This design was run with modified .lib files in place of the original ASAP7 PDK's. Gate delays, capacitances and power were changed (see the excerpt below), so these are not the results of the original ASAP7. The PDK's .lef, .gds and wire RC files are unchanged.

===== src/rtl/exec_pkg.sv =====
`default_nettype none
// ============================================================================
// Module      : exec_pkg
// Description : Shared encodings for the execute stage: ALU operation codes,
//               FSM state type, CCR flag bit positions and operand-select
//               constants.
// Revision    : 1.0 - initial release
// ============================================================================
package exec_pkg;

  // ALU operation codes (5-bit). Codes not listed here behave as NOP.
  localparam logic [4:0] OP_NOP  = 5'd0;
  localparam logic [4:0] OP_MOV  = 5'd1;
  localparam logic [4:0] OP_ADD  = 5'd2;
  localparam logic [4:0] OP_SUB  = 5'd3;
  localparam logic [4:0] OP_AND  = 5'd4;
  localparam logic [4:0] OP_OR   = 5'd5;
  localparam logic [4:0] OP_NOT  = 5'd6;
  localparam logic [4:0] OP_INC  = 5'd7;
  localparam logic [4:0] OP_DEC  = 5'd8;
  localparam logic [4:0] OP_SHL  = 5'd9;
  localparam logic [4:0] OP_SHR  = 5'd10;
  localparam logic [4:0] OP_SETC = 5'd11;
  localparam logic [4:0] OP_CLRC = 5'd12;
  localparam logic [4:0] OP_MUL  = 5'd13;

  // Execute-stage control states.
  typedef enum logic [0:0] {
    ST_IDLE = 1'b0,
    ST_MUL  = 1'b1
  } state_t;

  // Bit positions inside the 3-bit condition-code register.
  localparam int FLAG_Z = 0;
  localparam int FLAG_N = 1;
  localparam int FLAG_C = 2;

  // Forwarding select values (3 falls back to the base operand).
  localparam logic [1:0] FWD_BASE  = 2'd0;
  localparam logic [1:0] FWD_EXMEM = 2'd1;
  localparam logic [1:0] FWD_MEMWB = 2'd2;

  // Operand-B source select values (3 falls back to forwarded op2).
  localparam logic [1:0] SRC_OP2   = 2'd0;
  localparam logic [1:0] SRC_IMM   = 2'd1;
  localparam logic [1:0] SRC_SHAMT = 2'd2;

endpackage
`default_nettype wire


===== src/rtl/execute_stage_pipe_seq_multiplier.sv =====
`default_nettype none
// ============================================================================
// Module      : seq_multiplier
// Description : Unsigned shift-add multiplier, one partial product per clock.
//               The first step is folded into the start edge, so done is
//               high in the cycle after WIDTH-1 further edges and the
//               consumer can register the product on the WIDTH-th edge.
// Ports       : clk, rst_n   - clock, async active-low reset
//               start        - latch a/b and begin (ignored during abort)
//               abort        - cancel the operation in flight
//               a, b         - multiplicand / multiplier
//               done         - product valid this cycle (combinational)
//               product      - 2*WIDTH bit unsigned product
// Revision    : 1.0 - initial release
// ============================================================================
module seq_multiplier #(
  parameter int WIDTH = 16
) (
  input  logic                 clk,
  input  logic                 rst_n,
  input  logic                 start,
  input  logic                 abort,
  input  logic [WIDTH-1:0]     a,
  input  logic [WIDTH-1:0]     b,
  output logic                 done,
  output logic [2*WIDTH-1:0]   product
);

  localparam int CW = $clog2(WIDTH) + 1;

  logic [2*WIDTH-1:0] p_q, p_d;
  logic [WIDTH-1:0]   m_q, m_d;
  logic [CW-1:0]      cnt_q, cnt_d;
  logic               run_q, run_d;

  // Right-shifting accumulator: upper half collects partial sums, lower half
  // holds the not-yet-consumed multiplier bits.
  function automatic logic [2*WIDTH-1:0] mul_step(input logic [2*WIDTH-1:0] p,
                                                  input logic [WIDTH-1:0]   m);
    logic [WIDTH:0] sum;
    sum = {1'b0, p[2*WIDTH-1:WIDTH]} + (p[0] ? {1'b0, m} : {(WIDTH+1){1'b0}});
    return {sum, p[WIDTH-1:1]};
  endfunction

  assign done    = run_q && (cnt_q == CW'(WIDTH));
  assign product = p_q;

  always_comb begin
    p_d   = p_q;
    m_d   = m_q;
    cnt_d = cnt_q;
    run_d = run_q;
    if (abort) begin
      run_d = 1'b0;
    end else if (start) begin
      p_d   = mul_step({{WIDTH{1'b0}}, b}, a);
      m_d   = a;
      cnt_d = CW'(1);
      run_d = 1'b1;
    end else if (run_q) begin
      if (done) begin
        run_d = 1'b0;
      end else begin
        p_d   = mul_step(p_q, m_q);
        cnt_d = cnt_q + CW'(1);
      end
    end
  end

  always_ff @(posedge clk or negedge rst_n) begin
    if (!rst_n) begin
      p_q   <= '0;
      m_q   <= '0;
      cnt_q <= '0;
      run_q <= 1'b0;
    end else begin
      p_q   <= p_d;
      m_q   <= m_d;
      cnt_q <= cnt_d;
      run_q <= run_d;
    end
  end

endmodule
`default_nettype wire


===== src/rtl/execute_stage_pipe.sv =====
`default_nettype none
// ============================================================================
// Module      : execute_stage_pipe
// Description : Pipeline execute stage. Operand forwarding/selection, a
//               single-cycle ALU with Z/N/C flags, and an iterative MUL that
//               stalls upstream via busy for WIDTH cycles.
// Ports       : clk, rst_n                - clock, async active-low reset
//               in_valid, flush, busy     - op handshake / cancel / stall
//               op1, op2, inport, immediate, shamt - operand sources
//               alu_op, alu_src, in_sel, fwd1_sel, fwd2_sel - controls
//               fwd_exmem, fwd_memwb      - forwarded results
//               out_valid, result, result_hi, mem_addr, ccr - outputs
// Revision    : 1.0 - initial release
// ============================================================================
module execute_stage_pipe
  import exec_pkg::*;
#(
  parameter int WIDTH = 16,
  parameter int SHW   = $clog2(WIDTH)
) (
  input  logic             clk,
  input  logic             rst_n,
  input  logic             in_valid,
  output logic             busy,
  input  logic             flush,
  input  logic [WIDTH-1:0] op1,
  input  logic [WIDTH-1:0] op2,
  input  logic [WIDTH-1:0] inport,
  input  logic [WIDTH-1:0] immediate,
  input  logic [SHW-1:0]   shamt,
  input  logic [4:0]       alu_op,
  input  logic [1:0]       alu_src,
  input  logic             in_sel,
  input  logic [1:0]       fwd1_sel,
  input  logic [1:0]       fwd2_sel,
  input  logic [WIDTH-1:0] fwd_exmem,
  input  logic [WIDTH-1:0] fwd_memwb,
  output logic             out_valid,
  output logic [WIDTH-1:0] result,
  output logic [WIDTH-1:0] result_hi,
  output logic [WIDTH-1:0] mem_addr,
  output logic [2:0]       ccr
);

  state_t             state_q, state_d;
  logic               out_valid_q, out_valid_d;
  logic [WIDTH-1:0]   result_q, result_d;
  logic [WIDTH-1:0]   result_hi_q, result_hi_d;
  logic [WIDTH-1:0]   mem_addr_q, mem_addr_d;
  logic [2:0]         ccr_q, ccr_d;
  logic [WIDTH-1:0]   b_lat_q, b_lat_d;   // MUL op2, reported at completion

  logic [WIDTH-1:0]   a_base, opa, b_fwd, opb;
  logic [WIDTH-1:0]   alu_res;
  logic [2:0]         alu_ccr;
  logic               upd_zn;
  logic [WIDTH:0]     sum, diff, inc, dec, shl_ext, shr_ext;

  logic               mul_start, mul_abort, mul_done;
  logic [2*WIDTH-1:0] mul_prod;

  // ---------------- operand selection ----------------
  always_comb begin
    a_base = in_sel ? inport : op1;
    case (fwd1_sel)
      FWD_EXMEM: opa = fwd_exmem;
      FWD_MEMWB: opa = fwd_memwb;
      default:   opa = a_base;
    endcase
    case (fwd2_sel)
      FWD_EXMEM: b_fwd = fwd_exmem;
      FWD_MEMWB: b_fwd = fwd_memwb;
      default:   b_fwd = op2;
    endcase
    case (alu_src)
      SRC_IMM:   opb = immediate;
      SRC_SHAMT: opb = {{(WIDTH-SHW){1'b0}}, shamt};
      default:   opb = b_fwd;
    endcase
  end

  // ---------------- single-cycle ALU ----------------
  // Top bit of each extended value is the carry/borrow/shifted-out bit.
  // Shifting a WIDTH+1 vector lets the last bit out land in a fixed position;
  // amounts beyond WIDTH shift out zeros, which is the correct last bit.
  assign sum     = {1'b0, opa} + {1'b0, opb};
  assign diff    = {1'b0, opa} - {1'b0, opb};
  assign inc     = {1'b0, opa} + {{WIDTH{1'b0}}, 1'b1};
  assign dec     = {1'b0, opa} - {{WIDTH{1'b0}}, 1'b1};
  assign shl_ext = {1'b0, opa} << opb;
  assign shr_ext = {opa, 1'b0} >> opb;

  always_comb begin
    alu_res = '0;          // NOP, SETC, CLRC and undefined codes yield 0
    alu_ccr = ccr_q;
    upd_zn  = 1'b0;
    case (alu_op)
      OP_MOV: alu_res = opa;
      OP_ADD: begin {alu_ccr[FLAG_C], alu_res} = sum;  upd_zn = 1'b1; end
      OP_SUB: begin {alu_ccr[FLAG_C], alu_res} = diff; upd_zn = 1'b1; end
      OP_AND: begin alu_res = opa & opb; upd_zn = 1'b1; end
      OP_OR:  begin alu_res = opa | opb; upd_zn = 1'b1; end
      OP_NOT: begin alu_res = ~opa;      upd_zn = 1'b1; end
      OP_INC: begin {alu_ccr[FLAG_C], alu_res} = inc;  upd_zn = 1'b1; end
      OP_DEC: begin {alu_ccr[FLAG_C], alu_res} = dec;  upd_zn = 1'b1; end
      OP_SHL: begin
        alu_res = shl_ext[WIDTH-1:0];
        if (opb != '0) alu_ccr[FLAG_C] = shl_ext[WIDTH];
        upd_zn = 1'b1;
      end
      OP_SHR: begin
        alu_res = shr_ext[WIDTH:1];
        if (opb != '0) alu_ccr[FLAG_C] = shr_ext[0];
        upd_zn = 1'b1;
      end
      OP_SETC: alu_ccr[FLAG_C] = 1'b1;
      OP_CLRC: alu_ccr[FLAG_C] = 1'b0;
      default: ;
    endcase
    if (upd_zn) begin
      alu_ccr[FLAG_Z] = (alu_res == '0);
      alu_ccr[FLAG_N] = alu_res[WIDTH-1];
    end
  end

  // ---------------- control FSM / output registers ----------------
  always_comb begin
    state_d     = state_q;
    out_valid_d = 1'b0;
    result_d    = result_q;
    result_hi_d = result_hi_q;
    mem_addr_d  = mem_addr_q;
    ccr_d       = ccr_q;
    b_lat_d     = b_lat_q;
    mul_start   = 1'b0;
    mul_abort   = 1'b0;
    case (state_q)
      ST_IDLE: begin
        if (in_valid && !flush) begin
          if (alu_op == OP_MUL) begin
            mul_start = 1'b1;
            b_lat_d   = opb;
            state_d   = ST_MUL;
          end else begin
            out_valid_d = 1'b1;
            result_d    = alu_res;
            result_hi_d = '0;
            mem_addr_d  = opb;
            ccr_d       = alu_ccr;
          end
        end
      end
      ST_MUL: begin
        if (flush) begin
          mul_abort = 1'b1;
          state_d   = ST_IDLE;
        end else if (mul_done) begin
          state_d          = ST_IDLE;
          out_valid_d      = 1'b1;
          result_d         = mul_prod[WIDTH-1:0];
          result_hi_d      = mul_prod[2*WIDTH-1:WIDTH];
          mem_addr_d       = b_lat_q;
          ccr_d[FLAG_Z]    = (mul_prod == '0);
          ccr_d[FLAG_N]    = mul_prod[2*WIDTH-1];
        end
      end
      default: state_d = ST_IDLE;
    endcase
  end

  always_ff @(posedge clk or negedge rst_n) begin
    if (!rst_n) begin
      state_q     <= ST_IDLE;
      out_valid_q <= 1'b0;
      result_q    <= '0;
      result_hi_q <= '0;
      mem_addr_q  <= '0;
      ccr_q       <= 3'b000;
      b_lat_q     <= '0;
    end else begin
      state_q     <= state_d;
      out_valid_q <= out_valid_d;
      result_q    <= result_d;
      result_hi_q <= result_hi_d;
      mem_addr_q  <= mem_addr_d;
      ccr_q       <= ccr_d;
      b_lat_q     <= b_lat_d;
    end
  end

  seq_multiplier #(
    .WIDTH (WIDTH)
  ) u_mul (
    .clk     (clk),
    .rst_n   (rst_n),
    .start   (mul_start),
    .abort   (mul_abort),
    .a       (opa),
    .b       (opb),
    .done    (mul_done),
    .product (mul_prod)
  );

  assign busy      = (state_q == ST_MUL);
  assign out_valid = out_valid_q;
  assign result    = result_q;
  assign result_hi = result_hi_q;
  assign mem_addr  = mem_addr_q;
  assign ccr       = ccr_q;

endmodule
`default_nettype wire


===== config.mk =====
export PLATFORM = asap7
export DESIGN_NAME = execute_stage_pipe
export DESIGN_NICKNAME = d
export VERILOG_FILES = /design/src/rtl/exec_pkg.sv /design/src/rtl/execute_stage_pipe_seq_multiplier.sv /design/src/rtl/execute_stage_pipe.sv
export SDC_FILE = /design/constraint.sdc
export NUM_CORES = 1
export LEC_CHECK = 0
export BUFFER_PORTS_ARGS = -buffer_cell BUFx2_ASAP7_75t_R
export CAP_MARGIN = 20
export CORE_MARGIN = 2
export CORE_UTILIZATION = 44
export CORNER = WC
export CTS_CLUSTER_DIAMETER = 5
export DETAILED_ROUTE_END_ITERATION = 10
export GPL_TIMING_DRIVEN = 0
export PLACE_DENSITY = 0.72
export SETUP_SLACK_MARGIN = 2.0
export SLEW_MARGIN = 20
export SYNTH_ARGS = -nofsm -noshare
export SYNTH_HDL_FRONTEND = slang
export SYNTH_SLANG_ARGS = --single-unit
export WC_NLDM_LIB_FILES = /design/modified/asap7sc7p5t_AO_RVT_SS_nldm_211120.lib /design/modified/asap7sc7p5t_INVBUF_RVT_SS_nldm_220122.lib /design/modified/asap7sc7p5t_OA_RVT_SS_nldm_211120.lib /design/modified/asap7sc7p5t_SIMPLE_RVT_SS_nldm_211120.lib /design/modified/asap7sc7p5t_SEQ_RVT_SS_nldm_220123.lib

===== constraint.sdc =====
# times in ps, capacitances in fF
create_clock -name clk -period 890 [get_ports clk]
set_input_delay 133.5 -clock clk [delete_from_list [all_inputs] [get_ports clk]]
set_output_delay 133.5 -clock clk [all_outputs]
set_load 0.5 [all_outputs]

===== asap7_excerpts/config.mk =====
# From asap7/config.mk (excerpt)
# A value set with ?= is a default, which the design's own settings replace.
export DONT_USE_CELLS          = *x1p*_ASAP7* *xp*_ASAP7*
export DONT_USE_CELLS          += SDF* ICG*
export IO_PLACER_H             ?= M4
export IO_PLACER_V             ?= M5
export MIN_ROUTING_LAYER       ?= M2
export MIN_CLK_ROUTING_LAYER   ?= M4
export MAX_ROUTING_LAYER       ?= M7

===== asap7_excerpts/tech.lef =====
# From asap7/lef/asap7_tech_1x_201209.lef (excerpt)
LAYER M2
  TYPE ROUTING ;
  DIRECTION HORIZONTAL ;
  WIDTH 0.018 ;
  PITCH 0.045 0.036 ;
END M2
LAYER M3
  TYPE ROUTING ;
  DIRECTION VERTICAL ;
  PITCH 0.036 ;
  WIDTH 0.018 ;
END M3
LAYER M4
  TYPE ROUTING ;
  DIRECTION HORIZONTAL ;
  PITCH 0.048 ;
  WIDTH 0.024 ;
END M4
LAYER M5
  TYPE ROUTING ;
  DIRECTION VERTICAL ;
  PITCH 0.048 ;
  WIDTH 0.024 ;
END M5
LAYER M6
  TYPE ROUTING ;
  DIRECTION HORIZONTAL ;
  PITCH 0.064 ;
  WIDTH 0.032 ;
END M6
LAYER M7
  TYPE ROUTING ;
  DIRECTION VERTICAL ;
  PITCH 0.064 ;
  WIDTH 0.032 ;
  TYPE ROUTING ;
  DIRECTION VERTICAL ;
END M7
# From asap7/lef/asap7sc7p5t_28_R_1x_220121a.lef (excerpt)
SITE asap7sc7p5t
  CLASS CORE ;
  SIZE 0.054 BY 0.270 ;
END asap7sc7p5t

===== asap7_excerpts/setRC.tcl =====
# From asap7/setRC.tcl (excerpt)
# Resistance in kohm and capacitance in fF, per um of wire. Final timing uses extracted values instead.
set_layer_rc -layer M2 -resistance 4.62311E-02 -capacitance 1.84542E-01
set_layer_rc -layer M3 -resistance 3.63251E-02 -capacitance 1.53955E-01
set_layer_rc -layer M4 -resistance 2.03083E-02 -capacitance 1.89434E-01
set_layer_rc -layer M5 -resistance 1.93005E-02 -capacitance 1.71593E-01
set_layer_rc -layer M6 -resistance 1.18619E-02 -capacitance 1.76146E-01
set_layer_rc -layer M7 -resistance 1.25311E-02 -capacitance 1.47030E-01
set_wire_rc -signal -resistance 3.23151E-02 -capacitance 1.73323E-01
set_wire_rc -clock -resistance 5.13971E-02 -capacitance 1.44549E-01

===== asap7_excerpts/modified/cells.lib =====
/* modified .lib: these are not the original PDK's values */
/* An excerpt, not the whole library; the values are the modified ones that the flow read. Cells:
   for some kinds of gate, the type with the most instances after synthesis (run 1). It also covers
   part of the worst setup path after layout (run 1). Delay tables are given for some arcs of that
   path, cut to the rows and columns near its slews and loads. Where several tables fit an arc's
   edges, the slowest sets its delay; tables that set no delay on this path are left out. The other
   tables are samples, cut to their first index points. All files have the units and conditions of
   the first. Everything else is left out. */
/* /design/modified/asap7sc7p5t_AO_RVT_SS_nldm_211120.lib (modified) */
library (asap7sc7p5t_AO_RVT_SS_nldm_211120) {
  delay_model : table_lookup;
  capacitive_load_unit (1,ff);
  leakage_power_unit : "1pW";
  time_unit : "1ps";
  voltage_unit : "1V";
  nom_voltage : 0.63;
  lu_table_template (delay_template_7x7_x1) {
    variable_1 : input_net_transition;
    variable_2 : total_output_net_capacitance;
  }
  power_lut_template (power_template_7x7_x1) {
    variable_1 : input_transition_time;
    variable_2 : total_output_net_capacitance;
  }
  cell (AO21x1_ASAP7_75t_R) {
    area : 0.08748;
    leakage_power () {
      value : 2536.96;
    }
    pin (Y) {
      direction : output;
      function : "(A1 * A2) + (B)";
      internal_power () {
        related_pin : "B";
        when : "(!A1 * !A2)";
        rise_power (power_template_7x7_x1) {
          index_1 ("5, 10, 20");
          index_2 ("0.72, 1.44, 2.88");
          values ( \
            "0.121374, 0.125356, 0.128399", \
            "0.117858, 0.121994, 0.125324", \
            "0.111394, 0.115053, 0.119197" \
          );
        }
      }
    }
    pin (A1) {
      direction : input;
      capacitance : 0.715163;
    }
    pin (A2) {
      direction : input;
      capacitance : 0.73427;
    }
    pin (B) {
      direction : input;
      capacitance : 0.735506;
    }
  }
  cell (AO221x1_ASAP7_75t_R) {
    area : 0.1458;
    pin (Y) {
      direction : output;
      function : "(A1 * A2) + (B1 * B2) + (C)";
      timing () {
        related_pin : "A2";
        timing_sense : positive_unate;
        timing_type : combinational;
        when : "(A1 * !B1 * !B2 * !C)";
        cell_rise (delay_template_7x7_x1) {
          index_1 ("10, 20, 40");
          index_2 ("0.72, 1.44");
          values ( \
            "27.1069, 31.2289", \
            "28.9306, 33.0646", \
            "32.5874, 36.7101" \
          );
        }
      }
    }
    pin (A1) {
      direction : input;
      capacitance : 0.607645;
    }
    pin (A2) {
      direction : input;
      capacitance : 0.562489;
    }
    pin (B1) {
      direction : input;
      capacitance : 0.672282;
    }
    pin (B2) {
      direction : input;
      capacitance : 0.626975;
    }
    pin (C) {
      direction : input;
      capacitance : 0.622574;
    }
  }
}
/* /design/modified/asap7sc7p5t_INVBUF_RVT_SS_nldm_220122.lib (modified) */
library (asap7sc7p5t_INVBUF_RVT_SS_nldm_211120) {
  lu_table_template (delay_template_7x7_x1) {
    variable_1 : input_net_transition;
    variable_2 : total_output_net_capacitance;
  }
  cell (BUFx2_ASAP7_75t_R) {
    area : 0.0729;
    leakage_power () {
      value : 2696.84;
    }
    pin (Y) {
      direction : output;
      function : "A";
    }
    pin (A) {
      direction : input;
      capacitance : 0.56728;
    }
  }
  cell (BUFx6f_ASAP7_75t_R) {
    area : 0.1458;
    pin (Y) {
      direction : output;
      function : "A";
      timing () {
        related_pin : "A";
        timing_sense : positive_unate;
        timing_type : combinational;
        cell_fall (delay_template_7x7_x1) {
          index_1 ("20, 40");
          index_2 ("2.88, 5.76, 11.52");
          values ( \
            "21.03, 23.5005, 27.6218", \
            "26.0528, 28.5402, 32.6399" \
          );
        }
      }
    }
    pin (A) {
      direction : input;
      capacitance : 1.25355;
    }
  }
  cell (INVx1_ASAP7_75t_R) {
    area : 0.04374;
    leakage_power () {
      value : 1237.53;
    }
    pin (Y) {
      direction : output;
      function : "!A";
      timing () {
        related_pin : "A";
        timing_sense : negative_unate;
        timing_type : combinational;
        cell_fall (delay_template_7x7_x1) {
          index_1 ("20, 40, 80");
          index_2 ("2.88, 5.76, 11.52");
          values ( \
            "14.7978, 23.3138, 40.2826", \
            "19.4738, 27.9822, 44.9133", \
            "26.857, 37.4198, 54.5088" \
          );
        }
      }
    }
    pin (A) {
      direction : input;
      capacitance : 0.64243;
    }
  }
}
/* /design/modified/asap7sc7p5t_OA_RVT_SS_nldm_211120.lib (modified) */
library (asap7sc7p5t_OA_RVT_SS_nldm_211120) {
  lu_table_template (delay_template_7x7_x1) {
    variable_1 : input_net_transition;
    variable_2 : total_output_net_capacitance;
  }
  cell (OA211x2_ASAP7_75t_R) {
    area : 0.11664;
    leakage_power () {
      value : 3658.89;
    }
    pin (Y) {
      direction : output;
      function : "(A1 * B * C) + (A2 * B * C)";
    }
    pin (A1) {
      direction : input;
      capacitance : 0.434417;
    }
    pin (A2) {
      direction : input;
      capacitance : 0.462147;
    }
    pin (B) {
      direction : input;
      capacitance : 0.350344;
    }
    pin (C) {
      direction : input;
      capacitance : 0.36015;
    }
  }
  cell (OA21x2_ASAP7_75t_R) {
    area : 0.10206;
    pin (Y) {
      direction : output;
      function : "(A1 * B) + (A2 * B)";
      timing () {
        related_pin : "A2";
        timing_sense : positive_unate;
        timing_type : combinational;
        cell_fall (delay_template_7x7_x1) {
          index_1 ("10, 20, 40");
          index_2 ("1.44, 2.88");
          values ( \
            "36.011, 41.0935", \
            "38.6373, 43.7245", \
            "44.5912, 49.6529" \
          );
        }
      }
    }
    pin (A1) {
      direction : input;
      capacitance : 0.492485;
    }
    pin (A2) {
      direction : input;
      capacitance : 0.521207;
    }
    pin (B) {
      direction : input;
      capacitance : 0.510344;
    }
  }
}
/* /design/modified/asap7sc7p5t_SIMPLE_RVT_SS_nldm_211120.lib (modified) */
library (asap7sc7p5t_SIMPLE_RVT_SS_nldm_211120) {
  lu_table_template (delay_template_7x7_x1) {
    variable_1 : input_net_transition;
    variable_2 : total_output_net_capacitance;
  }
  power_lut_template (power_template_7x7_x1) {
    variable_1 : input_transition_time;
    variable_2 : total_output_net_capacitance;
  }
  cell (AND2x2_ASAP7_75t_R) {
    area : 0.08748;
    leakage_power () {
      value : 5126.7;
    }
    pin (Y) {
      direction : output;
      function : "(A * B)";
      timing () {
        related_pin : "A";
        timing_sense : positive_unate;
        timing_type : combinational;
        cell_fall (delay_template_7x7_x1) {
          index_1 ("40, 80, 160");
          index_2 ("1.44, 2.88");
          values ( \
            "33.0029, 36.6953", \
            "42.4634, 46.3389", \
            "55.1855, 59.4397" \
          );
        }
      }
      internal_power () {
        related_pin : "B";
        rise_power (power_template_7x7_x1) {
          index_1 ("5, 10, 20");
          index_2 ("1.44, 2.88, 5.76");
          values ( \
            "0.241596, 0.252123, 0.261472", \
            "0.238641, 0.24847, 0.258075", \
            "0.232462, 0.241566, 0.250635" \
          );
        }
      }
    }
    pin (A) {
      direction : input;
      capacitance : 0.411696;
    }
    pin (B) {
      direction : input;
      capacitance : 0.451157;
    }
  }
  cell (MAJx2_ASAP7_75t_R) {
    area : 0.13122;
    leakage_power () {
      value : 7533.82;
    }
    pin (Y) {
      direction : output;
      function : "(A * B) + (A * C) + (B * C)";
      timing () {
        related_pin : "C";
        timing_sense : positive_unate;
        timing_type : combinational;
        when : "(!A * B)";
        cell_fall (delay_template_7x7_x1) {
          index_1 ("10, 20, 40");
          index_2 ("1.44, 2.88");
          values ( \
            "31.9487, 36.0405", \
            "34.1844, 38.2654", \
            "38.1842, 42.2579" \
          );
        }
      }
    }
    pin (A) {
      direction : input;
      capacitance : 0.667056;
    }
    pin (B) {
      direction : input;
      capacitance : 1.25548;
    }
    pin (C) {
      direction : input;
      capacitance : 1.05915;
    }
  }
  cell (NAND2x1_ASAP7_75t_R) {
    area : 0.08748;
    leakage_power () {
      value : 1703.23;
    }
    pin (Y) {
      direction : output;
      function : "(!A) + (!B)";
      timing () {
        related_pin : "A";
        timing_sense : negative_unate;
        timing_type : combinational;
        cell_rise (delay_template_7x7_x1) {
          index_1 ("5, 10");
          index_2 ("0.72, 1.44, 2.88");
          values ( \
            "8.45387, 11.1345, 16.3827", \
            "9.38246, 12.0861, 17.3561" \
          );
        }
      }
    }
    pin (A) {
      direction : input;
      capacitance : 1.07288;
    }
    pin (B) {
      direction : input;
      capacitance : 1.07236;
    }
  }
  cell (NOR2x1_ASAP7_75t_R) {
    area : 0.08748;
    leakage_power () {
      value : 3110.82;
    }
    pin (Y) {
      direction : output;
      function : "(!A * !B)";
      timing () {
        related_pin : "A";
        timing_sense : negative_unate;
        timing_type : combinational;
        cell_rise (delay_template_7x7_x1) {
          index_1 ("5, 10");
          index_2 ("0.72, 1.44, 2.88");
          values ( \
            "10.598, 14.132, 21.1231", \
            "11.8384, 15.3987, 22.4184" \
          );
        }
      }
    }
    pin (A) {
      direction : input;
      capacitance : 1.17526;
    }
    pin (B) {
      direction : input;
      capacitance : 1.19457;
    }
  }
  cell (OR3x1_ASAP7_75t_R) {
    area : 0.08748;
    leakage_power () {
      value : 2451.55;
    }
    pin (Y) {
      direction : output;
      function : "(A) + (B) + (C)";
      timing () {
        related_pin : "C";
        timing_sense : positive_unate;
        timing_type : combinational;
        cell_fall (delay_template_7x7_x1) {
          index_1 ("10, 20");
          index_2 ("1.44, 2.88, 5.76");
          values ( \
            "34.3708, 40.6142, 51.3014", \
            "35.7495, 41.979, 52.6608" \
          );
        }
      }
    }
    pin (A) {
      direction : input;
      capacitance : 0.532704;
    }
    pin (B) {
      direction : input;
      capacitance : 0.495576;
    }
    pin (C) {
      direction : input;
      capacitance : 0.496081;
    }
  }
  cell (TIEHIx1_ASAP7_75t_R) {
    area : 0.04374;
    leakage_power () {
      value : 1.92977;
    }
    pin (H) {
      direction : output;
      function : "1";
    }
  }
  cell (XNOR2x2_ASAP7_75t_R) {
    area : 0.16038;
    leakage_power () {
      value : 6133.53;
    }
    pin (Y) {
      direction : output;
      function : "(A * B) + (!A * !B)";
      timing () {
        related_pin : "B";
        timing_sense : negative_unate;
        timing_type : combinational;
        when : "!A";
        cell_rise (delay_template_7x7_x1) {
          index_1 ("10, 20, 40");
          index_2 ("1.44, 2.88");
          values ( \
            "39.4367, 44.1504", \
            "42.1028, 46.8093", \
            "47.1648, 51.8792" \
          );
        }
      }
    }
    pin (A) {
      direction : input;
      capacitance : 0.884147;
    }
    pin (B) {
      direction : input;
      capacitance : 0.841615;
    }
  }
}
/* /design/modified/asap7sc7p5t_SEQ_RVT_SS_nldm_220123.lib (modified) */
library (asap7sc7p5t_SEQ_RVT_SS_nldm_220123) {
  lu_table_template (delay_template_7x7) {
    variable_1 : input_net_transition;
    variable_2 : total_output_net_capacitance;
  }
  power_lut_template (passive_power_template_7x1) {
    variable_1 : input_transition_time;
  }
  cell (DFFASRHQNx1_ASAP7_75t_R) {
    area : 0.37908;
    leakage_power () {
      value : 10131.1;
    }
    pin (QN) {
      direction : output;
      function : "IQN";
      timing () {
        related_pin : "CLK";
        timing_sense : non_unate;
        timing_type : rising_edge;
        cell_fall (delay_template_7x7) {
          index_1 ("10, 20");
          index_2 ("0.72, 1.44, 2.88");
          values ( \
            "55.0589, 61.3396, 70.8525", \
            "57.5389, 63.8039, 73.3201" \
          );
        }
      }
    }
    pin (CLK) {
      direction : input;
      capacitance : 0.546817;
      internal_power () {
        when : "(!D * !RESETN * !SETN * !QN)";
        rise_power (passive_power_template_7x1) {
          index_1 ("5, 10, 20");
          values ( \
            "0.26109, 0.259156, 0.256093" \
          );
        }
      }
    }
    pin (D) {
      direction : input;
      capacitance : 0.665042;
    }
    pin (RESETN) {
      direction : input;
      capacitance : 0.887072;
    }
    pin (SETN) {
      direction : input;
      capacitance : 1.29328;
    }
    ff (IQN,IQNN) {
      clear : "!SETN";
      clocked_on : "CLK";
      next_state : "!D";
      preset : "!RESETN";
    }
  }
}

(results with the modified .lib)
* Yosys cells after proc, flatten, opt, wreduce, memory -nomap -nowiden
Index checks and enable logic that the tools add are counted.
** Word-level totals
- Flip-flop bits (word level) :: 123
- Input port bits :: 116
** Operators by class
- $add $sub $neg :: 6
- Eq/ne operators :: 28
- Shift-type cells :: 2
- Mux-type cells :: 54
- Bitwise operators :: 6
- Reductions and logical operators :: 15
** Operator list (number)
- $mux 16 :: 15
- $pmux 16 s2 :: 6
- $pmux 16 s10 :: 1
- $mux 32 :: 3
- $logic_not 32->1 :: 1
- $eq 5x4->1 const B :: 6
- $eq 5x3->1 const B :: 4
- $add 16x1->17 const B :: 1
- $add 16x16->17 :: 1
- $add 16x17->17 :: 1
- $mux 1 :: 17
- $shl 16x16->17 :: 1
- $shr 17x16->17 :: 1
- $sub 16x1->17 const B :: 1
- $sub 16x16->17 :: 1
- $and 16x16->16 :: 1
- $logic_not 16->1 :: 1
- $not 16->16 :: 1
- $or 16x16->16 :: 1
- $reduce_bool 16->1 :: 1
- $mux 5 :: 3
- $ne 2x2->1 const B :: 7
- $eq 5x2->1 const B :: 2
- $mux 2 :: 5
- other kinds (20) :: 29

* Depth between registers and ports, before layout
Gate-level depths: netlist (run 1).
- Depth after elaboration :: 10
- Depth in mapped cells :: 29
- Mapped depth without buffers :: 26

* Hierarchy
A second synthesis (run 1) with hierarchy kept.
** Unflattened totals
- Cell total of the unflattened synthesis :: 1927
- Area total of the unflattened synthesis :: 226.661 sq um
** Modules (own cells, without submodules)
- execute_stage_pipe :: instances 1, cells each 1473, area an instance 166.547 sq um, seq. area each 26.157 sq um
- seq_multiplier :: instances 1, cells each 454, area an instance 60.113 sq um, seq. area each 20.470 sq um

* Least setup slack after synthesis (run 1)
No wires, ideal clock.
- Path kind :: flip-flop to flip-flop
- Start :: reg u_mul.p_q[0] (netlist: u_mul.product[0])
- End :: reg u_mul.p_q[29] (netlist: u_mul.product[29])
- Setup time :: 22.9 ps
- Arrival :: 1000.8 ps
- Required time :: 867.1 ps
- Path slack :: -133.7 ps
- Cell stages (with the launch flop) :: 28
- Buffers on the path :: 3
- Cell sequence :: DFFASRHQNx1 -> BUFx2 -> BUFx2 -> BUFx2 -> OR3x1 -> FAx1 -> FAx1 -> INVx1 -> FAx1 -> AND2x2 -> OA21x2 -> OA22x2 -> OR2x2 -> MAJx2 -> OA21x2 -> OR2x2 -> MAJx2 -> OA21x2 -> OR2x2 -> MAJx2 -> OA21x2 -> FAx1 -> INVx1 -> FAx1 -> XNOR2x2 -> XNOR2x2 -> AO221x1 -> OA21x2
** On the way
- Word-level cells in the longest chain between the ends :: 5
** RTL lines
- start: declaration :: line execute_stage_pipe_seq_multiplier.sv:31 : logic [2*WIDTH-1:0] p_q, p_d;
- start signal: assignment :: line execute_stage_pipe_seq_multiplier.sv:77 : p_q <= p_d;
- $mux 16 :: line execute_stage_pipe_seq_multiplier.sv:41 : sum = {1'b0, p[2*WIDTH-1:WIDTH]} + (p[0] ? {1'b0, m} : {(WIDTH+1){1'b0}});
- $add 16x17->17 :: line execute_stage_pipe_seq_multiplier.sv:41
- $mux 32 :: line execute_stage_pipe_seq_multiplier.sv:61 : if (done) begin
- $mux 32 :: line execute_stage_pipe_seq_multiplier.sv:60 : end else if (run_q) begin
- $mux 32 :: line execute_stage_pipe_seq_multiplier.sv:55 : end else if (start) begin
No other way between the ends. The select of a mux whose other input is x is not followed.
A chain may end at the register's enable or synchronous reset.

* Worst setup path after layout (run 1)
- Start :: reg u_mul.p_q[0] (netlist: u_mul.product[0])
- End :: reg u_mul.p_q[30] (netlist: u_mul.product[30])
The elaborated chain is that of the path after synthesis.

* The excerpt's cells in the synthesized netlist (run 1)
** Instances and area
- AO21x1 :: number 202, area of all instances 17.671 sq um
- AND2x2 :: number 142, area of all instances 12.422 sq um
- NAND2x1 :: number 132, area of all instances 11.547 sq um
- INVx1 :: number 130, area of all instances 5.686 sq um
- BUFx2 :: number 124, area of all instances 9.040 sq um
- DFFASRHQNx1 :: number 123, area of all instances 46.627 sq um
- OA211x2 :: number 101, area of all instances 11.781 sq um
- OA21x2 :: number 97, area of all instances 9.900 sq um
- OR3x1 :: number 82, area of all instances 7.173 sq um
- AO221x1 :: number 65, area of all instances 9.477 sq um
- XNOR2x2 :: number 56, area of all instances 8.981 sq um
- NOR2x1 :: number 45, area of all instances 3.937 sq um
- MAJx2 :: number 25, area of all instances 3.280 sq um
- BUFx6f :: number 6, area of all instances 0.875 sq um
- TIEHIx1 :: number 1, area of all instances 0.044 sq um
- types not in the excerpt (40) :: number 503, area of all instances 64.298 sq um
- total :: number 1834, area of all instances 222.739 sq um

* Worst setup path after layout (run 1), arc by arc
With extracted wires. A load is pins plus wire; the timer also models wire resistance, so a delay can differ from the table's value at that load.
** Launch
- Path kind :: flip-flop to flip-flop
- Launch clock arrival :: 85.7 ps
** Arcs
- DFFASRHQNx1 :: timing arc CLK->QN, edge in and out rise->fall, wire delay to the input 0.0 ps, input transition 14.7 ps, fanout 2, load 2.03 fF, cell delay 66.3 ps, output arrival 152.0 ps
- BUFx6f :: timing arc A->Y, edge in and out fall->fall, wire delay to the input 0.2 ps, input transition 34.9 ps, fanout 4, load 3.50 fF, cell delay 25.1 ps, output arrival 177.3 ps
- OR3x1 :: timing arc C->Y, edge in and out fall->fall, wire delay to the input 0.6 ps, input transition 10.4 ps, fanout 2, load 2.50 fF, cell delay 39.0 ps, output arrival 216.9 ps
- FAx1 :: timing arc CI->CON, edge in and out fall->rise, wire delay to the input 0.2 ps, input transition 26.1 ps, fanout 1, load 2.33 fF, cell delay 41.1 ps, output arrival 258.2 ps
- FAx1 :: timing arc A->CON, edge in and out rise->fall, wire delay to the input 0.2 ps, input transition 74.6 ps, fanout 4, load 2.76 fF, cell delay 43.5 ps, output arrival 301.9 ps
- INVx1 :: timing arc A->Y, edge in and out fall->rise, wire delay to the input 0.4 ps, input transition 56.8 ps, fanout 1, load 2.06 fF, cell delay 21.7 ps, output arrival 324.0 ps
- FAx1 :: timing arc A->CON, edge in and out rise->fall, wire delay to the input 0.1 ps, input transition 27.1 ps, fanout 4, load 2.87 fF, cell delay 34.8 ps, output arrival 358.9 ps
- AND2x2 :: timing arc A->Y, edge in and out fall->fall, wire delay to the input 0.4 ps, input transition 54.5 ps, fanout 1, load 0.60 fF, cell delay 34.2 ps, output arrival 393.5 ps
- OA21x2 :: timing arc A1->Y, edge in and out fall->fall, wire delay to the input 0.0 ps, input transition 9.8 ps, fanout 1, load 0.66 fF, cell delay 33.3 ps, output arrival 426.8 ps
- OA22x2 :: timing arc A2->Y, edge in and out fall->fall, wire delay to the input 0.1 ps, input transition 13.2 ps, fanout 4, load 3.08 fF, cell delay 44.0 ps, output arrival 470.9 ps
- OR2x2 :: timing arc B->Y, edge in and out fall->fall, wire delay to the input 0.6 ps, input transition 26.6 ps, fanout 1, load 0.73 fF, cell delay 26.4 ps, output arrival 497.8 ps
- MAJx2 :: timing arc A->Y, edge in and out fall->fall, wire delay to the input 0.1 ps, input transition 10.1 ps, fanout 1, load 0.53 fF, cell delay 27.8 ps, output arrival 525.7 ps
- [3 not listed]
- OA21x2 :: timing arc A2->Y, edge in and out fall->fall, wire delay to the input 0.1 ps, input transition 11.9 ps, fanout 2, load 1.53 fF, cell delay 36.8 ps, output arrival 658.8 ps
- OR2x2 :: timing arc B->Y, edge in and out fall->fall, wire delay to the input 0.2 ps, input transition 17.6 ps, fanout 1, load 1.33 fF, cell delay 26.0 ps, output arrival 684.9 ps
- MAJx2 :: timing arc C->Y, edge in and out fall->fall, wire delay to the input 0.2 ps, input transition 12.0 ps, fanout 1, load 0.58 fF, cell delay 29.9 ps, output arrival 715.0 ps
- OA21x2 :: timing arc A2->Y, edge in and out fall->fall, wire delay to the input 0.0 ps, input transition 11.9 ps, fanout 1, load 1.73 fF, cell delay 37.5 ps, output arrival 752.6 ps
- FAx1 :: timing arc CI->CON, edge in and out fall->rise, wire delay to the input 0.0 ps, input transition 18.5 ps, fanout 1, load 0.92 fF, cell delay 25.7 ps, output arrival 778.3 ps
- INVx1 :: timing arc A->Y, edge in and out rise->fall, wire delay to the input 0.1 ps, input transition 48.1 ps, fanout 3, load 3.30 fF, cell delay 22.2 ps, output arrival 800.5 ps
- OR2x2 :: timing arc B->Y, edge in and out fall->fall, wire delay to the input 0.1 ps, input transition 26.5 ps, fanout 1, load 1.28 fF, cell delay 27.7 ps, output arrival 828.4 ps
- MAJx2 :: timing arc C->Y, edge in and out fall->fall, wire delay to the input 0.2 ps, input transition 11.8 ps, fanout 1, load 0.62 fF, cell delay 30.0 ps, output arrival 858.6 ps
- OA21x2 :: timing arc A2->Y, edge in and out fall->fall, wire delay to the input 0.0 ps, input transition 11.9 ps, fanout 1, load 0.85 fF, cell delay 34.4 ps, output arrival 893.0 ps
- XNOR2x2 :: timing arc B->Y, edge in and out fall->rise, wire delay to the input 0.1 ps, input transition 14.3 ps, fanout 1, load 0.84 fF, cell delay 38.6 ps, output arrival 931.7 ps
- AO221x1 :: timing arc A2->Y, edge in and out rise->rise, wire delay to the input 0.1 ps, input transition 13.8 ps, fanout 1, load 0.80 fF, cell delay 28.2 ps, output arrival 960.0 ps
- OA21x2 :: timing arc B->Y, edge in and out rise->rise, wire delay to the input 0.1 ps, input transition 15.8 ps, fanout 1, load 0.71 fF, cell delay 30.0 ps, output arrival 990.1 ps
** End of the path
- Arrival :: 990.2 ps
- Required time :: 947.3 ps
- Path slack :: -42.8 ps

(results with the modified .lib)
==> results of run 1 <==
-- routing by layer --
metal,global-route usage,share of wire,wire [um],up-vias
M1,-,-,-,7263
M2,0.262,0.32,2350,11200
M3,0.244,0.47,3490,2105
M4,0.0547,0.17,1250,270
M5,0.0361,0.044,328,14
M6,0,0.0020,15,2
M7,0.000239,0.00013,1,-
-- how the worst min path moves through the flow --
stage | startpoint | endpoint | slack (ps) | depth (start not counted)
2_1_floorplan | mem_addr[2]$_DFFE_PN0P_ | mem_addr[2]$_DFFE_PN0P_ | 56 | 1
5_1_grt | rst_n | out_valid$_DFF_PN0_ | 50 | 1
6_report | rst_n | out_valid$_DFF_PN0_ | 53 | 1
3_3_place_gp | result_hi[11]$_DFFE_PN0P_ | result_hi[11]$_DFFE_PN0P_ | 59 | 1
4_1_cts | rst_n | out_valid$_DFF_PN0_ | 52 | 1
3_5_place_dp | mem_addr[2]$_DFFE_PN0P_ | mem_addr[2]$_DFFE_PN0P_ | 59 | 1
-- state kept, by name (all words and copies together) (netlist names) --
| name | flops |
|---|---|
| u_mul.product | 32 |
| b_lat_q | 16 |
| mem_addr | 16 |
| result | 16 |
| result_hi | 16 |
| u_mul.m_q | 16 |
| u_mul.cnt_q | 5 |
| ccr | 3 |
| busy | 1 |
| out_valid | 1 |
| u_mul.run_q | 1 |
-- cell families after synthesis --
family	share of synthesized area
compound gates	0.383
simple gates	0.259
buf+inv	0.0825
flops	0.209
xor+xnor	0.0462
fa+ha+maj	0.0202
other cells	0.000196
-- final cells by class --
class / count / area, um2 / share of cell area
Multi-Input combinational cell: 1423 / 158 / 0.621
Tap cell: 164 / 4.78 / 0.0188
Clock buffer: 19 / 5.54 / 0.0218
Buffer: 150 / 12.3 / 0.0484
Inverter: 134 / 5.96 / 0.0235
Timing Repair Buffer: 181 / 14.0 / 0.0553
Tie cell: 123 / 5.38 / 0.0212
Sequential cell: 123 / 46.6 / 0.184
Clock inverter: 13 / 1.69 / 0.00666
-- cells in the mapped netlist, types with 5 or more instances --
library cell | count | share of area
OR3x1 | 82 | 0.032
BUFx6f | 6 | 0.0039
AOI21x1 | 28 | 0.015
OR5x1 | 8 | 0.0042
OA21x2 | 97 | 0.044
MAJx2 | 25 | 0.015
AO221x1 | 65 | 0.043
AO21x1 | 202 | 0.079
BUFx3 | 16 | 0.0063
AND3x1 | 104 | 0.041
AND4x1 | 17 | 0.0078
NAND2x1 | 132 | 0.052
OA31x2 | 8 | 0.0079
OAI22x1 | 10 | 0.0065
OA33x2 | 7 | 0.0046
XNOR2x2 | 56 | 0.040
NOR2x1 | 45 | 0.018
AO22x1 | 13 | 0.0077
OR4x1 | 16 | 0.0073
AND5x1 | 14 | 0.0073
AOI221x1 | 32 | 0.029
FAx1 | 6 | 0.0055
OAI21x1 | 41 | 0.021
OA22x2 | 13 | 0.0085
INVx1 | 130 | 0.026
DFFASRHQNx1 | 123 | 0.21
OR2x2 | 51 | 0.020
AO32x1 | 18 | 0.0094
OA211x2 | 101 | 0.053
AOI211x1 | 20 | 0.016
AO211x2 | 16 | 0.017
AND2x2 | 142 | 0.056
AOI22x1 | 12 | 0.0079
BUFx2 | 124 | 0.041
NOR3x1 | 5 | 0.0036
XOR2x2 | 6 | 0.0043
-- layout by cell type, fill, tap and decap left out, drive strengths merged, types with 20 or more instances in the layout --
master	count
NOR2	46
AOI221	32
OA211	101
OR2	51
OA21	97
TIEHI	123
OAI21	41
INV	145
DFFASRHQN	123
AO221	65
NAND2	133
XNOR2	58
AND2	146
BUF	350
AND3	104
MAJ	25
OR3	82
AOI211	20
AOI21	28
AO21	203
-- power breakdown --
group / switching, mW / internal [mW] / leakage (nW)
Clock: 0.0767 / 0.198 / 209
Combinational: 0.275 / 0.425 / 4100
Sequential: 0.0354 / 0.196 / 730
-- critical path: stages, from the launching register on --
cell and delay (ps):
DFFASRHQNx1 66, BUFx6f 25, OR3x1 39, FAx1 41, FAx1 43, INVx1 22
FAx1 35, AND2x2 34, OA21x2 33, OA22x2 44, OR2x2 26, MAJx2 28
OA21x2 41, OR2x2 26, MAJx2 28, OA21x2 37, OR2x2 26, MAJx2 30
OA21x2 38, FAx1 26, INVx1 22, OR2x2 28, MAJx2 30, OA21x2 34
XNOR2x2 39, AO221x1 28, OA21x2 30
-- timing repair --
| item | in CTS | in global routing |
|---|---|---|
| gates cloned | 0 | 0 |
| pin swaps | 12 | 7 |
| endpoints found under the setup margin | 5 | 4 |
| gates resized for setup | 3 | 1 |
| setup buffers | 11 | 3 |
| hold buffers | 0 | 0 |
==> results.sh, run 1 <==
export IMPL_outcome="complete, but fails checks"
export IMPL_violations="setup timing"
export IMPL_setup_violations=3
export IMPL_clock_sinks=123
export IMPL_wire_per_inst_um=3.19
export IMPL_io_buffers=165
export IMPL_rrSetupSlack_ps=-43
export IMPL_cts_buffers=17
export IMPL_pre_cts_ws_ps=-134
export IMPL_drtIter0Drc=690
export IMPL_critical_path_class="register to register"
export IMPL_utilization=0.512
export IMPL_crit_path_end_kind="register"
export IMPL_start_kind="register"
export IMPL_tritoncts="built"
export IMPL_diodes=0
export IMPL_rsz0062_at_grt="yes"
export IMPL_area_growth_pct=14.0
export IMPL_maxCapViolations=0
export IMPL_tightestPinTransition_ps=152
export IMPL_path_max_fanout=4
export IMPL_finalInstanceArea_um2=254
export IMPL_reg2reg_to="u_mul.product[30]$_DFFE_PN0P_"
export IMPL_overflow=0
export IMPL_place_congestion=0.695
export IMPL_grt_start_max_net_pins=52
export IMPL_seq_area_frac_synth=0.209
export IMPL_cts_buffer_depth=2
export IMPL_fin_hold_ws_ps=52.5
export IMPL_drc=0
export IMPL_rr_worst_depth=26
export IMPL_nFillCells=2566
export IMPL_hold_viol_final=0
export IMPL_synthArstFlopShare=1.00
export IMPL_dp_hpwl_um=6030
export IMPL_rows=82
export IMPL_yosys_most_used_dff="DFFASRHQNx1"
export IMPL_setup_tns_ps=-124
export IMPL_ys_ff_latch=123
export IMPL_routed_via_density=8.94
export IMPL_crit_path_start="u_mul.product[0]$_DFFE_PN0P_"
export IMPL_p_per_area_nw_per_um2=4770
export IMPL_period_needed_ps=933
export IMPL_yosysUniqueCellTypes=55
export IMPL_die_h_um=26.5
export IMPL_hold_class="input port to async pin"
export IMPL_cp_required_ps=947
export IMPL_ys_warn_count=1
export IMPL_vias=20800
export IMPL_syn_inst=1834
export IMPL_fin_crit_sh=1.05
export IMPL_reg2reg_from="u_mul.product[0]$_DFFE_PN0P_"
export IMPL_nets=2275
export IMPL_fin_total_pwr_mw=1.21
export IMPL_drt_total_wl_um=7430
export IMPL_core_area_um2=496
export IMPL_clkTransAtPathRegs_ps=15
export IMPL_insertion_delay_ps=86
export IMPL_dp_cells=2287
export IMPL_drive_above_1_share=0.422
export IMPL_crit_end="u_mul.product[30]$_DFFE_PN0P_"
export IMPL_cp_data_arrival_time_ps=990
export IMPL_placed_cell_area_um2=246
export IMPL_syn_area_um2=223
export IMPL_final_cells=2330
export IMPL_slew_headroom=0.525
export IMPL_initial_core_util=0.449
export IMPL_firstDrtPassIters=5
export IMPL_grt_pass1_wl_um=10800
export IMPL_postRouteAntennaNets=0
export IMPL_slew_violations=0
export IMPL_final_setup_worst_slack_ps=-42.8
export IMPL_ios=169
export IMPL_fmax_ghz=1.07
export IMPL_p_leak_nw=5040
export IMPL_syn_area_per_cell_um2=0.121
export IMPL_grt_pass1_vias=18100
export IMPL_grt_use_total=0.122
export IMPL_cts_max_level=4
export IMPL_dieArea_um2=702
export IMPL_cts_root_buf="BUFx8"
export IMPL_die_x_um=26.5
export IMPL_skew_ps=8.77
export IMPL_vdd_drop_max_mv=2.83
No activity file was read; power rests on OpenSTA's default activity.
==> run 2, diff against run 1 <==
--- a/config.mk
+++ b/config.mk
@@ -19,4 +19,5 @@
 export SYNTH_ARGS = -nofsm -noshare
 export SYNTH_HDL_FRONTEND = slang
 export SYNTH_SLANG_ARGS = --single-unit
+export TNS_END_PERCENT = 50
 export WC_NLDM_LIB_FILES = /design/modified/asap7sc7p5t_AO_RVT_SS_nldm_211120.lib /design/modified/asap7sc7p5t_INVBUF_RVT_SS_nldm_220122.lib /design/modified/asap7sc7p5t_OA_RVT_SS_nldm_211120.lib /design/modified/asap7sc7p5t_SIMPLE_RVT_SS_nldm_211120.lib /design/modified/asap7sc7p5t_SEQ_RVT_SS_nldm_220123.lib
(results with the modified .lib)
==> run 2 against run 1 <==
Effect of this change: clock power about the same; the flow still finishes with violations (setup timing); clock skew fell by 0.12 ps; critical endpoint unchanged; clock-buffer cell count shrank 2; sequential power is essentially flat; non-clock buffer count rose by 2; global-route usage decreased by 0.13 points; worst hold slack got worse by 2.4 ps; cell count is essentially flat; design area rose by 0.49%.
==> results.sh, run 2 (synthesis gave the netlist of run 1 again) <==
export IMPL_rr_worst_depth=27
export IMPL_setup_violations=3
export IMPL_busiest_layer="M2"
export IMPL_postRouteAntennaNets=0
export IMPL_routed_via_density=8.92
export IMPL_skew_ps=8.64
export IMPL_grt_pass1_vias=18100
export IMPL_cts_buffers=17
export IMPL_io_buffers=165
export IMPL_maxCapViolations=0
export IMPL_cp_required_ps=948
export IMPL_routed_wl_m3_um=3380
export IMPL_use_m2=0.261
export IMPL_drc=0
export IMPL_cp_data_arrival_time_ps=978
export IMPL_max_stage_delay_ps=66
export IMPL_rsz0062_at_grt="yes"
export IMPL_slew_violations=0
export IMPL_slew_headroom=0.526
export IMPL_diodes=0
export IMPL_ios=169
export IMPL_rrSetupSlack_ps=-31
export IMPL_p_leak_nw=5040
export IMPL_vias=20800
export IMPL_p_per_area_nw_per_um2=4760
export IMPL_initial_core_util=0.449
export IMPL_cts_max_level=4
export IMPL_drive_above_1_share=0.423
export IMPL_fin_crit_sh=1.03
export IMPL_clock_sinks=123
export IMPL_grt_use_total=0.121
export IMPL_fmax_ghz=1.09
export IMPL_gr_usage_m3=0.238
export IMPL_violations="setup timing"
export IMPL_path_max_fanout=4
export IMPL_crit_top_cell="OA21x2"
export IMPL_crit_buf_inv=4
export IMPL_wire_per_inst_um=3.15
export IMPL_grt_start_max_net_pins=52
export IMPL_hold_class="input port to async pin"
export IMPL_cts_buffer_depth=2
export IMPL_insertion_delay_ps=86
export IMPL_nFillCells=2539
export IMPL_largest_reg_flops=32
export IMPL_die_x_um=26.5
export IMPL_grtUsagem4=0.0500
export IMPL_placed_cell_area_um2=246
export IMPL_start_kind="register"
export IMPL_drtIter0Drc=564
export IMPL_period_needed_ps=921
export IMPL_tightestPinTransition_ps=152
export IMPL_cpMaxStageDelayCell="DFFASRHQNx1"
export IMPL_nets=2277
export IMPL_outcome="complete, but fails checks"
export IMPL_pre_cts_ws_ps=-128
export IMPL_overflow=0
export IMPL_wl_m4_um=1230
export IMPL_fin_hold_ws_ps=50.1
export IMPL_setup_tns_ps=-86.1
export IMPL_vdd_drop_max_mv=3.31
export IMPL_core_area_um2=496
export IMPL_wl_m2_um=2340
export IMPL_hold_viol_final=0
export IMPL_finalInstanceArea_um2=255
export IMPL_area_growth_pct=14.6
export IMPL_crit_family="compound AO/OA/AOI/OAI gates"
export IMPL_mostFrequentLayoutCells="BUFx2, AO21x1, AND2x2"
export IMPL_place_congestion=0.699
export IMPL_reg2reg_to="u_mul.product[30]$_DFFE_PN0P_"
export IMPL_final_common_cell="BUFx2"
export IMPL_final_setup_worst_slack_ps=-30.7
export IMPL_drt_total_wl_um=7360
export IMPL_reg2reg_from="u_mul.product[0]$_DFFE_PN0P_"
export IMPL_grt_pass1_wl_um=10600
export IMPL_die_h_um=26.5
export IMPL_dieArea_um2=702
export IMPL_critical_path_class="register to register"
export IMPL_cts_root_buf="BUFx8"
export IMPL_tritoncts="built"
export IMPL_clkTransAtPathRegs_ps=14
export IMPL_crit_path_end_kind="register"
export IMPL_rows=82
export IMPL_firstDrtPassIters=5
export IMPL_dp_hpwl_um=5970
run 2: layer usage:
| metal | vias to the layer above | share of wire |
|---|---|---|
| M1 | 7266 | - |
| M2 | 11100 | 0.32 |
| M3 | 2098 | 0.46 |
| M4 | 321 | 0.17 |
| M5 | 26 | 0.054 |
| M6 | 4 | 0.0018 |
| M7 | - | 0.00014 |
run 2: cell type report:
cell class                      count  area, um2  share of cell area
Inverter                          134       5.96              0.0234
Sequential cell                   123       46.6               0.183
Multi-Input combinational cell   1423        158               0.618
Buffer                            151       12.4              0.0485
Tie cell                          123       5.38              0.0211
Tap cell                          164       4.78              0.0187
Timing Repair Buffer              182       14.1              0.0553
Clock inverter                     15       3.00              0.0118
Clock buffer                       17       5.31              0.0208
run 2: how the worst max path moves through the flow:
stage | startpoint | end | cells after the start
after floorplan | u_mul.product[0]$_DFFE_PN0P_ | u_mul.product[29]$_DFFE_PN0P_ | 27
after global placement | u_mul.product[0]$_DFFE_PN0P_ | u_mul.product[29]$_DFFE_PN0P_ | 27
after detailed placement | u_mul.product[0]$_DFFE_PN0P_ | u_mul.product[29]$_DFFE_PN0P_ | 27
after CTS | u_mul.product[0]$_DFFE_PN0P_ | u_mul.product[31]$_DFFE_PN0P_ | 28
after global routing | u_mul.product[0]$_DFFE_PN0P_ | u_mul.product[30]$_DFFE_PN0P_ | 27
final | u_mul.product[0]$_DFFE_PN0P_ | u_mul.product[30]$_DFFE_PN0P_ | 27
run 2: worst register-to-register path, stage by stage (launching register included):
cell and delay [ps]:
DFFASRHQNx1 66, BUFx6f 25, OR3x1 40, FAx1 40, FAx1 36, INVx1 20, FAx1 35, AND2x2 36
OA21x2 33, OA22x2 44, OR2x2 27, MAJx2 28, OA21x2 42, OR2x2 27, MAJx2 28, OA21x2 38
BUFx3 24, AO21x1 23, AO21x1 21, OA21x2 26, FAx1 24, INVx1 22, OR2x2 28, MAJx2 30
OA21x2 35, XNOR2x2 39, AO221x1 27, OA21x2 30
run 2: what timing repair did:
item                                   4_1_cts  5_1_grt
setup buffers                               14        1
hold buffers                                 0        0
endpoints found under the hold margin        0        0
pin swaps                                   11        8
gates cloned                                 0        0
gates resized for setup                      2        4
setup endpoints to repair                    5        4
run 2: stage by stage:
stage	total power [mW]	util	cells
floorplan	0.819	-	1956
global placement	0.905	0.494	2285
CTS	1.20	0.514	2331
global route	1.24	0.514	2332
detailed placement	0.912	0.496	2287
finish	1.21	0.514	2332
run 2: power by group:
part | total, mW | switching, mW | internal (mW)
Combinational | 0.707 | 0.276 | 0.427
Sequential | 0.232 | 0.0353 | 0.196
Clock | 0.275 | 0.0803 | 0.194
